`src/rtl/wr_full_ctrl_pkg.sv`:
```
// Shared FIFO pointer definitions and Gray/binary conversions for both clock domains.
// Pure functions and constants; no latency and no flow control of their own.
package wr_full_ctrl_pkg;

    localparam int FIFO_ADDR_WIDTH = 4;
    localparam int FIFO_DEPTH      = 2 ** FIFO_ADDR_WIDTH;

    // Operates on a wide word so any pointer width up to 32 bits can share it;
    // callers zero-extend in and size-cast the result back.
    function automatic logic [31:0] bin2gray(input logic [31:0] b);
        return b ^ (b >> 1);
    endfunction

    function automatic logic [31:0] gray2bin(input logic [31:0] g);
        logic [31:0] b;
        b[31] = g[31];
        for (int i = 30; i >= 0; i--) begin
            b[i] = b[i+1] ^ g[i];
        end
        return b;
    endfunction

endpackage

```
`src/rtl/wr_full_ctrl_if.sv`:
```
// Write-side FIFO control bundle: pointer-stage inputs and registered status outputs.
// Signal group only; the master drives requests/pointers, the slave returns status.
interface wr_full_ctrl_if
    import wr_full_ctrl_pkg::*;
#(
    parameter int ADDR_WIDTH = FIFO_ADDR_WIDTH
);
    logic                  Winc;
    logic [ADDR_WIDTH:0]   W_PTR;
    logic [ADDR_WIDTH:0]   R_GRAY_PTR;
    logic                  OVF_CLR;
    logic                  FULL_flag;
    logic                  ALMOST_FULL;
    logic [ADDR_WIDTH:0]   W_GRAY_PTR;
    logic [ADDR_WIDTH:0]   WR_LEVEL;
    logic                  OVERFLOW;

    modport master (
        output Winc, W_PTR, R_GRAY_PTR, OVF_CLR,
        input  FULL_flag, ALMOST_FULL, W_GRAY_PTR, WR_LEVEL, OVERFLOW
    );

    modport slave (
        input  Winc, W_PTR, R_GRAY_PTR, OVF_CLR,
        output FULL_flag, ALMOST_FULL, W_GRAY_PTR, WR_LEVEL, OVERFLOW
    );
endinterface

```
`src/rtl/wr_full_ctrl_sync_2ff.sv`:
```
// Two-flop synchroniser for a Gray-coded pointer crossing into the clk domain.
// Latency 2 clk edges; no backpressure, samples every cycle.
module sync_2ff #(
    parameter int WIDTH = 5
) (
    input  logic             clk,
    input  logic             RST,
    input  logic [WIDTH-1:0] d,
    output logic [WIDTH-1:0] q
);
    logic [WIDTH-1:0] q1;

    // Straight flop-to-flop path: nothing may sit between the two stages.
    always_ff @(posedge clk) begin
        if (!RST) begin
            q1 <= '0;
            q  <= '0;
        end else begin
            q1 <= d;
            q  <= q1;
        end
    end
endmodule

```
`src/rtl/wr_full_ctrl.sv`:
```
// Write-domain full/almost-full/level/overflow control for an async FIFO.
// Status registered 1 edge after pointer inputs, read pointer seen 3 edges late; FULL_flag is the producer's backpressure.
module wr_full_ctrl
    import wr_full_ctrl_pkg::*;
#(
    parameter int ADDR_WIDTH   = FIFO_ADDR_WIDTH,
    parameter int AFULL_THRESH = 14
) (
    input  logic          W_CLK,
    input  logic          RST,
    wr_full_ctrl_if.slave wif
);
    localparam int            PW     = ADDR_WIDTH + 1;
    localparam logic [PW-1:0] THRESH = PW'(AFULL_THRESH);

    logic [PW-1:0] rq2;
    logic          wr_en;
    logic [PW-1:0] ptr_next;
    logic [PW-1:0] gray_next;
    logic [PW-1:0] rbin;
    logic [PW-1:0] level_next;
    logic          full_next;

    sync_2ff #(.WIDTH(PW)) u_rsync (
        .clk (W_CLK),
        .RST (RST),
        .d   (wif.R_GRAY_PTR),
        .q   (rq2)
    );

    // Full when our next Gray pointer equals the synced read pointer with the
    // top two bits inverted, i.e. exactly one lap ahead.
    always_comb begin
        wr_en      = wif.Winc & ~wif.FULL_flag;
        ptr_next   = wif.W_PTR + PW'(wr_en);
        gray_next  = PW'(bin2gray(32'(ptr_next)));
        rbin       = PW'(gray2bin(32'(rq2)));
        level_next = ptr_next - rbin;
        full_next  = (gray_next == {~rq2[PW-1:PW-2], rq2[PW-3:0]});
    end

    always_ff @(posedge W_CLK) begin
        if (!RST) begin
            wif.FULL_flag   <= 1'b0;
            wif.ALMOST_FULL <= 1'b0;
            wif.W_GRAY_PTR  <= '0;
            wif.WR_LEVEL    <= '0;
            wif.OVERFLOW    <= 1'b0;
        end else begin
            wif.FULL_flag   <= full_next;
            wif.ALMOST_FULL <= (level_next >= THRESH);
            wif.W_GRAY_PTR  <= gray_next;
            wif.WR_LEVEL    <= level_next;
            // A rejected write outranks a simultaneous clear.
            if (wif.Winc & wif.FULL_flag) begin
                wif.OVERFLOW <= 1'b1;
            end else if (wif.OVF_CLR) begin
                wif.OVERFLOW <= 1'b0;
            end
        end
    end
endmodule

```
`src/flat_wrapper.sv`:
```
// flat-port wrapper written by rule: the top's interface ports become plain ports
module wr_full_ctrl_flat import wr_full_ctrl_pkg::*;
#(
    parameter int ADDR_WIDTH   = FIFO_ADDR_WIDTH,
    parameter int AFULL_THRESH = 14
)
  (W_CLK, RST, wif_Winc, wif_W_PTR, wif_R_GRAY_PTR, wif_OVF_CLR, wif_FULL_flag, wif_ALMOST_FULL, wif_W_GRAY_PTR, wif_WR_LEVEL, wif_OVERFLOW);
  wr_full_ctrl_if #(.ADDR_WIDTH(ADDR_WIDTH)) wif_i ();
  input  logic W_CLK;
  input  logic RST;
  input wire logic [$bits(wif_i.Winc)-1:0] wif_Winc;
  input wire logic [$bits(wif_i.W_PTR)-1:0] wif_W_PTR;
  input wire logic [$bits(wif_i.R_GRAY_PTR)-1:0] wif_R_GRAY_PTR;
  input wire logic [$bits(wif_i.OVF_CLR)-1:0] wif_OVF_CLR;
  output wire logic [$bits(wif_i.FULL_flag)-1:0] wif_FULL_flag;
  output wire logic [$bits(wif_i.ALMOST_FULL)-1:0] wif_ALMOST_FULL;
  output wire logic [$bits(wif_i.W_GRAY_PTR)-1:0] wif_W_GRAY_PTR;
  output wire logic [$bits(wif_i.WR_LEVEL)-1:0] wif_WR_LEVEL;
  output wire logic [$bits(wif_i.OVERFLOW)-1:0] wif_OVERFLOW;
  assign wif_i.Winc = wif_Winc;
  assign wif_i.W_PTR = wif_W_PTR;
  assign wif_i.R_GRAY_PTR = wif_R_GRAY_PTR;
  assign wif_i.OVF_CLR = wif_OVF_CLR;
  assign wif_FULL_flag = wif_i.FULL_flag;
  assign wif_ALMOST_FULL = wif_i.ALMOST_FULL;
  assign wif_W_GRAY_PTR = wif_i.W_GRAY_PTR;
  assign wif_WR_LEVEL = wif_i.WR_LEVEL;
  assign wif_OVERFLOW = wif_i.OVERFLOW;
  wr_full_ctrl #(.ADDR_WIDTH(ADDR_WIDTH), .AFULL_THRESH(AFULL_THRESH)) u_core (.W_CLK(W_CLK), .RST(RST), .wif(wif_i));
endmodule
```
`config.mk`:
```
export PLATFORM = asap7
export DESIGN_NAME = wr_full_ctrl_flat
export DESIGN_NICKNAME = d
export VERILOG_FILES = /design/src/rtl/wr_full_ctrl_pkg.sv /design/src/rtl/wr_full_ctrl_if.sv /design/src/rtl/wr_full_ctrl_sync_2ff.sv /design/src/rtl/wr_full_ctrl.sv /design/src/flat_wrapper.sv
export SDC_FILE = /design/constraint.sdc
export NUM_CORES = 1
export LEC_CHECK = 0
export BUFFER_PORTS_ARGS = -buffer_cell BUFx2_ASAP7_75t_R
export CAP_MARGIN = 10
export CORE_ASPECT_RATIO = 0.7
export CORE_MARGIN = 3
export CORE_UTILIZATION = 50
export CORNER = TC
export DETAILED_ROUTE_END_ITERATION = 6
export GPL_ROUTABILITY_DRIVEN = 0
export PLACE_DENSITY = 0.74
export RECOVER_POWER = 50
export SETUP_SLACK_MARGIN = 15.0
export SLEW_MARGIN = 20
export SYNTH_ARGS = -nofsm -noshare
export SYNTH_HDL_FRONTEND = slang
export SYNTH_SLANG_ARGS = --single-unit
```
`constraint.sdc`:
```
# times in ps, capacitances in fF
create_clock -name W_CLK -period 770 [get_ports W_CLK]
set_clock_uncertainty 10 [all_clocks]
set_input_delay 154 -clock W_CLK [delete_from_list [all_inputs] [get_ports W_CLK]]
set_output_delay 154 -clock W_CLK [all_outputs]
set_load 0.5 [all_outputs]
```
==> results of run 1 <==
## cell type report
| cell class | count | area, um^2 | area share |
|---|---|---|---|
| Tap cell | 36 | 1.05 | 0.0484 |
| Clock buffer | 4 | 0.292 | 0.0134 |
| Timing Repair Buffer | 26 | 1.90 | 0.0873 |
| Inverter | 20 | 0.889 | 0.0410 |
| Sequential cell | 23 | 6.71 | 0.309 |
| Multi-Input combinational cell | 89 | 10.9 | 0.501 |
## state kept, by name, summed over array words and instances (netlist names)
name,cells
u_core.u_rsync.q1,5
u_core.u_rsync.q,5
u_core.wif.WR_LEVEL,5
u_core.wif.W_GRAY_PTR,5
u_core.wif.ALMOST_FULL,1
u_core.wif.FULL_flag,1
u_core.wif.OVERFLOW,1
## path summary, 6_finish.rpt
kind              cells after the start            startpoint                endpoint
hold reg to reg                       1  u_core.u_rsync.q1[3]     u_core.u_rsync.q[3]
hold / removal                        1  u_core.u_rsync.q1[3]     u_core.u_rsync.q[3]
setup reg to reg                     11   u_core.u_rsync.q[2]  u_core.wif.ALMOST_FULL
setup / recovery                     11   u_core.u_rsync.q[2]  u_core.wif.ALMOST_FULL
## per-layer routing
layer	GRT usage	up-vias
M1	-	477
M2	0.0552	583
M3	0.0472	62
M4	0.0195	17
M5	0.0172	0
M6	0	0
M7	0	-
## worst register-to-register path, stage delays in order (launching register included)
cell	delay [ps]
DFFHQNx1	85
XNOR2x2	45
XNOR2x2	37
XNOR2x2	41
AND2x2	22
FAx1	50
XNOR2x2	48
XNOR2x2	30
XNOR2x1	25
AND4x1	33
AND3x1	26
AO211x2	23
## per-stage QoR
| step | area [um^2] | power [mW] |
|---|---|---|
| after floorplan | 19.1 | 0.0669 |
| after global placement | 21.6 | 0.0728 |
| after detailed placement | 21.6 | 0.0732 |
| after CTS | 21.9 | 0.0878 |
| after global routing | 21.7 | 0.0900 |
| final | 21.7 | 0.0867 |
## cell usage in the layout, fill, tap and decap left out, drive strengths merged, types with 2 or more instances in the layout
master,n
DFFHQN,23
INV,20
AND2,16
BUF,30
OR3,2
NAND2,4
OR2,2
AND4,4
AO21,2
AO221,4
AO22,2
XOR2,4
OA21,3
NOR2,10
AND3,5
XNOR2,22
AOI21,2
## cells by family after synthesis
| family | share of synthesized area |
|---|---|
| buf+inv | 0.0673 |
| fa+ha+maj | 0.0107 |
| flops | 0.352 |
| compound gates | 0.125 |
| simple gates | 0.222 |
| xor+xnor | 0.223 |
## power groups by stage
stage          Combinational [mW]  Sequential, mW  Clock (mW)
2_1_floorplan              0.0245          0.0424           0
3_3_place_gp               0.0303          0.0425           0
3_5_place_dp               0.0306          0.0425           0
4_1_cts                    0.0307          0.0410      0.0161
5_1_grt                    0.0318          0.0411      0.0171
6_report                   0.0301          0.0410      0.0157
==> flow_metrics.tcl, run 1 <==
set metrics [dict create \
    cts.sinks 23 \
    final-hold-violation-count 0 \
    fin_ws_ps 284 \
    area_delta_synth_final_pct 13.8 \
    cp_top_family "XOR/XNOR gates" \
    setup_violations 0 \
    holdWs_ps 39.1 \
    p_sw_frac 0.284 \
    num_io_pins 27 \
    postRouteAntennaNets 0 \
    grt_remaining_overflow 0 \
    dieArea_um2 149 \
    setup_tns_ps 0 \
    die_x_um 13.4 \
    antenna_cells 0 \
    htree_levels 1 \
    vias 1139 \
    root_buffer "BUFx2" \
    dr_wl_m3_um 132 \
    seq_power_share 0.472 \
    hold_buffers 0 \
    post-route-period-util 0.631 \
    synth.net_count 151 \
    cts_tree "built" \
    num_rows 18 \
    clkPwrFrac 0.181 \
    critPathLaunchType "register" \
    start_util 0.534 \
    outcome "completed" \
    p_leak_nw 16.7 \
    relSlewSlack 0.698 \
    combPwrFrac 0.347 \
    grt_pass1_wl_um 536 \
    path_cells "XNOR2x2 > XNOR2x2 > XNOR2x2 > AND2x2 > FAx1 > XNOR2x2 > XNOR2x2 > XNOR2x1 > AND4x1 > AND3x1 > AO211x2" \
    ys_warn_count 1 \
    drt-total-wl_um 334 \
    synthTopCellsByArea "DFFHQNx1, XNOR2x2, AND2x2" \
    cp-end-kind "register" \
    power_density_nw_per_um2 3990 \
    core_area_um2 35.7 \
    die_h_um 11.2 \
    clk_pin_slew_ps 38 \
    fin_cells 198 \
    cp.required_ps 798 \
    portBuffers 26 \
    fmax_mhz 2060 \
    rsz0062_at_grt "no" \
    cp_slowest_cell "DFFHQNx1" \
    p_int_mw 0.0620 \
    critPathKind "reg -> reg" \
    wl_m2_um 125 \
    highest_layer "M5" \
    grt_pass1_vias 1150 \
    synthCells 136 \
    drive_above_1_share 0.488 \
    cts.path.max_buffers 2 \
    dr.pass1.iters 3 \
    synth.most_common_cell "DFFHQNx1" \
    nets 178 \
    ir_drop_v 0.000878 \
    track_usage 0.0281 \
    cts_setup_buffers 0 \
    hp-class "reg -> reg" \
    synth_top_area_share 0.352 \
    synth.top_cells.by_count "DFFHQNx1, INVx1, XNOR2x2" \
    dp_cells 194 \
    cp.buffers_inverters 0 \
    final_core_util 0.608 \
    yosysTopAreaCell "DFFHQNx1" \
    synthFlopType "DFFHQNx1" \
    grt_max_degree 21 \
    drc 0 \
    syn_area_um2 19.1 \
    wl_per_cell_um 1.69 \
    regToRegSetupSlack_ps 284 \
    synthArstFlopShare 0 \
    via_per_inst 5.75 \
    pre_cts_slack_ps 241 \
    n_fill_cell 198 \
    p_sw_mw 0.0247 \
    drtIter0Drc 26 \
    cap_violations 0 \
    tightest_slew_ps 96.6 \
    yosysSeqAreaShare 0.352 \
    cts-resized-gates 0 \
    dp_hpwl_um 288 \
    path_common_cell "XNOR2x2" \
    maxSlewViolCount 0 \
    ys_seq_elements 23 \
    wl_m4_um 41 \
    crit_path_max_incr_delay_ps 85 \
    fin_crit_ps 486 \
    synth_cell_types 33 \
    crit_arrival_ps 514 \
    cts_buffers 3 \
    crit_fanout 6 \
    clk_latency_ps 49 \
    postSynthAreaPerCell_um2 0.140 \
]
Power figures use the tool's default switching activity.
==> inputs of run 2 (changes only) <==
PLACE_DENSITY = 0.77   (was 0.74)
clock period = 420 ps   (was 770 ps; I/O delays follow)
==> run 2 against run 1 <==
Via count is 3.5% higher; fmax rose by 16%; largest power group unchanged; core utilization rose by 4.0 points; critical path depth is the same; worst setup slack got worse by 280 ps; critical path type unchanged; routed wire length fell by 1.2%; first-iteration DRC count rose by 62%; power grew 99%; sequential power up 82%; combinational power grew 100%.
==> flow_metrics.tcl, run 2 (synthesized netlist as in run 1, its figures left out) <==
set metrics [dict create \
    cts.sinks 23 \
    outcome "completed" \
    postRouteAntennaNets 0 \
    cts_buffers 3 \
    hp-class "in -> reg" \
    track_usage 0.0278 \
    fin_ws_ps 0.335 \
    critPathLaunchType "register" \
    power_density_nw_per_um2 7440 \
    path_common_cell "XNOR2x2" \
    cp_top_family "XOR/XNOR gates" \
    num_io_pins 27 \
    critPathKind "reg -> reg" \
    r2r_end "u_core.wif.ALMOST_FULL" \
    drc 0 \
    area_delta_synth_final_pct 21.3 \
    grt_max_degree 21 \
    start_util 0.534 \
    final-hold-violation-count 0 \
    worst_r2r_path_depth 11 \
    cp_slowest_cell "DFFHQNx1" \
    vias 1179 \
    ir_drop_v 0.00173 \
    fin_cells 210 \
    grt_pass1_wl_um 518 \
    rsz0062_at_grt "yes" \
    clk_pin_slew_ps 42 \
    p_leak_nw 18.7 \
    maxSlewViolCount 0 \
    num_rows 18 \
    setup_tns_ps 0 \
    via_per_inst 5.61 \
    drtIter0Drc 42 \
    fmax_mhz 2380 \
    cp.required_ps 448 \
    nets 190 \
    drt-total-wl_um 330 \
    cp.depth 11 \
    setup_violations 0 \
    drive_above_1_share 0.540 \
    clk_latency_ps 50 \
    dp_cells 204 \
    cp-end-kind "register" \
    n_fill_cell 182 \
    wl_m4_um 49 \
    cts.path.max_buffers 2 \
    dieArea_um2 149 \
    cts_tree "built" \
    cts-resized-gates 0 \
    pre_cts_slack_ps -0.861 \
    root_buffer "BUFx2" \
    post-route-period-util 0.999 \
    grt_pass1_vias 1099 \
    fin_crit_ps 420 \
    dp_hpwl_um 286 \
    dr.pass1.iters 2 \
    tightest_slew_ps 69.1 \
    path_cells "XNOR2x2 > XNOR2x2 > XNOR2x2 > AND2x4 > FAx1 > XNOR2x2 > XNOR2x2 > XNOR2x1 > AND4x1 > AND3x1 > AO211x2" \
    die_x_um 13.4 \
    final_cell_mix "BUFx2, DFFHQNx1, INVx1" \
    dr_wl_m3_um 124 \
    regToRegSetupSlack_ps 0.3 \
    hold_depth 2 \
    die_h_um 11.2 \
    portBuffers 26 \
    wl_per_cell_um 1.57 \
    timing.rr.start "u_core.u_rsync.q[2]" \
    antenna_cells 0 \
    core_area_um2 35.7 \
    crit_fanout 3 \
    whs_endpoint "u_core.u_rsync.q1[4]" \
    cp.buffers_inverters 0 \
    relSlewSlack 0.784 \
    hold_buffers 0 \
    cap_violations 0 \
    crit_arrival_ps 448 \
    grt_remaining_overflow 0 \
    crit_path_max_incr_delay_ps 64 \
    hold_start "wif_R_GRAY_PTR[4]" \
    final_common_cell "BUFx2" \
    htree_levels 1 \
    wl_m2_um 124 \
]
-- run 2: metal layers --
metal | share of wire | global-route usage | vias to the layer above
M5 | 0.097 | 0.0169 | 0
M1 | - | - | 500
M7 | 0 | 0 | -
M2 | 0.38 | 0.0581 | 593
M6 | 0 | 0 | 0
M4 | 0.15 | 0.0224 | 19
M3 | 0.38 | 0.0411 | 67
-- run 2: worst max-delay path by stage --
stage,to,slack (ps),from
final,u_core.wif.ALMOST_FULL,0.3,u_core.u_rsync.q[2]
after global routing,u_core.wif.ALMOST_FULL,-7,u_core.u_rsync.q[2]
after CTS,u_core.wif.ALMOST_FULL,-2,u_core.u_rsync.q[4]
after detailed placement,u_core.wif.ALMOST_FULL,-0.9,wif_Winc
after global placement,u_core.wif.ALMOST_FULL,3,wif_Winc
after floorplan,u_core.wif.ALMOST_FULL,-39,u_core.u_rsync.q[2]
-- run 2: worst register-to-register path: cells and delay by family (launching register included) --
| family | cells | stage delay, ps |
|---|---|---|
| XOR/XNOR | 6 | 205 |
| AND/OR/NAND/NOR | 3 | 79 |
| flip-flops | 1 | 64 |
| adder cells (fa/ha/maj) | 1 | 27 |
| AO/OA/AOI/OAI | 1 | 22 |
-- run 2: power breakdown --
part / total (mW) / internal [mW] / switching, mW
clock network: 0.0372 / 0.0174 / 0.0199
logic: 0.0603 / 0.0353 / 0.0250
registers: 0.0746 / 0.0725 / 0.00210
total: 0.172 / 0.125 / 0.0469
-- run 2: through the flow --
| step | power (mW) | cell area [um^2] | hold WS [ps] | util |
|---|---|---|---|---|
| 2_1_floorplan | 0.123 | 19.1 | 38.9 | - |
| 3_3_place_gp | 0.137 | 22.6 | 39.4 | 0.632 |
| 3_5_place_dp | 0.138 | 22.6 | 39.7 | 0.632 |
| 4_1_cts | 0.173 | 23.0 | 33.4 | 0.644 |
| 5_1_grt | 0.178 | 23.1 | 31.0 | 0.648 |
| 6_report | 0.172 | 23.1 | 34.1 | 0.648 |
-- run 2: cell type report --
type | instances | area [um^2] | share of cell area
clock buffers | 4 | 0.423 | 0.0183
inverters | 20 | 0.889 | 0.0384
flip-flops and latches | 23 | 6.71 | 0.290
well taps | 36 | 1.05 | 0.0454
multi-input cells | 89 | 11.1 | 0.481
repair buffers | 38 | 2.93 | 0.127
-- run 2: repair_timing --
item,4_1_cts,5_1_grt
pin swaps,0,2
gates cloned,0,0
setup buffers,0,2
setup endpoints to repair,1,2
==> inputs of run 3 (changes only) <==
PLACE_DENSITY = 0.83   (was 0.77)
==> run 3 against run 2 <==
Sequential share of layout area about the same; worst hold slack better by 0.36 ps; first-iteration DRC count down 21%; critical path type unchanged.
==> flow_metrics.tcl, run 3 (synthesized netlist as in run 1, its figures left out) <==
set metrics [dict create \
    cts_buffers 3 \
    multi_input_comb_area_um2 11.1 \
    final_core_util 0.649 \
    drive_above_1_share 0.540 \
    cts.path.max_buffers 2 \
    use_m4 0.0232 \
    rsz0062_at_grt "yes" \
    cp_slowest_cell "DFFHQNx1" \
    antenna_cells 0 \
    cts.sinks 23 \
    wl_m2_um 128 \
    final_cell_mix "BUFx2, DFFHQNx1, INVx1" \
    crit_arrival_ps 447 \
    outcome "completed" \
    maxSlewViolCount 0 \
    hp-class "in -> reg" \
    drtIter0Drc 33 \
    root_buffer "BUFx2" \
    worst_r2r_path_depth 11 \
    clk_latency_ps 50 \
    path_cells "XOR2x2 > XNOR2x2 > XNOR2x2 > AND2x4 > FAx1 > XNOR2x2 > XNOR2x2 > XNOR2x1 > AND4x1 > AND3x1 > AO211x2" \
    core_area_um2 35.7 \
    crit_path_max_incr_delay_ps 63 \
    fin_crit_ps 420 \
    wl_per_cell_um 1.70 \
    dieArea_um2 149 \
    ir_drop_v 0.00171 \
    grt_remaining_overflow 0 \
    hold_buffers 0 \
    n_fill_cell 178 \
    tightest_slew_ps 68.5 \
    cp.buffers_inverters 0 \
    grt_max_degree 21 \
    dr_wl_m3_um 157 \
    final_common_cell "BUFx2" \
    path_common_cell "XNOR2x2" \
    via_per_inst 5.70 \
    top_usage_layer "M2" \
    critPathKind "reg -> reg" \
    area_delta_synth_final_pct 21.4 \
    die_x_um 13.4 \
    seq_area_um2 6.71 \
    cp_top_family "XOR/XNOR gates" \
    placed_cell_area_um2 22.6 \
    start_util 0.534 \
    dp_hpwl_um 312 \
    cp-end-kind "register" \
    p_leak_nw 18.7 \
    num_io_pins 27 \
    postRouteAntennaNets 0 \
    vias 1198 \
    relSlewSlack 0.786 \
    dr.pass1.iters 3 \
    drc 0 \
    drt-total-wl_um 358 \
    portBuffers 26 \
    num_rows 18 \
    nets 190 \
    fmax_mhz 2380 \
    wl_m4_um 49 \
    critPathLaunchType "register" \
    final-hold-violation-count 0 \
    cts_tree "built" \
    htree_levels 1 \
    grt_pass1_wl_um 548 \
    final_cell_area_um2 23.2 \
    globalRoutem3Util 0.0531 \
    crit_fanout 3 \
    cts-resized-gates 0 \
    cp.required_ps 447 \
    cp.depth 11 \
    die_h_um 11.2 \
    track_usage 0.0295 \
    cap_violations 0 \
    power_density_nw_per_um2 7470 \
    grt_pass1_vias 1154 \
    hold_depth 2 \
    setup_violations 0 \
    clk_pin_slew_ps 41 \
    m2_usage 0.0572 \
    post-route-period-util 1.00 \
]
[run 3: area by class of cell]
cell class,count,share of cell area
timing repair buffer,38,0.127
sequential,23,0.290
tap,36,0.0453
inverter,20,0.0384
clock buffer,4,0.0183
multi-input combinational,89,0.481
[run 3: timing repair]
item,in CTS,in global routing
pin swaps,3,2
setup buffers,2,0
hold endpoints to repair,0,0
setup endpoints to repair,2,2
[run 3: metal layers]
layer | share of wire | vias to the layer above
M3 | 0.44 | 66
M7 | 0 | -
M2 | 0.36 | 617
M1 | - | 500
M5 | 0.064 | 0
M4 | 0.14 | 15
M6 | 0 | 0
[run 3: worst reg2reg max path: cells and delay by family (launching register included)]
family	cells	stage delay, ps
AO/OA/AOI/OAI	1	23
XOR/XNOR	6	205
AND/OR/NAND/NOR	3	80
flip-flops	1	63
adder cells (fa/ha/maj)	1	27
[run 3: final timing paths]
path	startpoint	end	slack, ps
worst min register to register	u_core.u_rsync.q1[1]	u_core.u_rsync.q[1]	37
worst max-delay path	u_core.u_rsync.q[4]	u_core.wif.ALMOST_FULL	0.07
worst max register to register	u_core.u_rsync.q[4]	u_core.wif.ALMOST_FULL	0.07
worst min-delay path	wif_R_GRAY_PTR[2]	u_core.u_rsync.q1[2]	34
[run 3: through the flow]
step | setup TNS [ps] | hold WS, ps | power [mW] | worst slack [ps] | std cells
final | 0 | 34.5 | 0.173 | 0.0684 | 210
after global routing | -8.11 | 31.9 | 0.178 | -8.11 | 210
after CTS | 0 | 34.7 | 0.174 | 0.0351 | 210
after detailed placement | 0 | 39.2 | 0.138 | 1.94 | 204
after global placement | 0 | 39.6 | 0.137 | 7.53 | 204
after floorplan | -39.5 | 38.9 | 0.123 | -39.5 | 136
[run 3: where the power goes]
group | internal [mW] | switching (mW)
clock network | 0.0174 | 0.0196
registers | 0.0725 | 0.00212
logic | 0.0354 | 0.0259
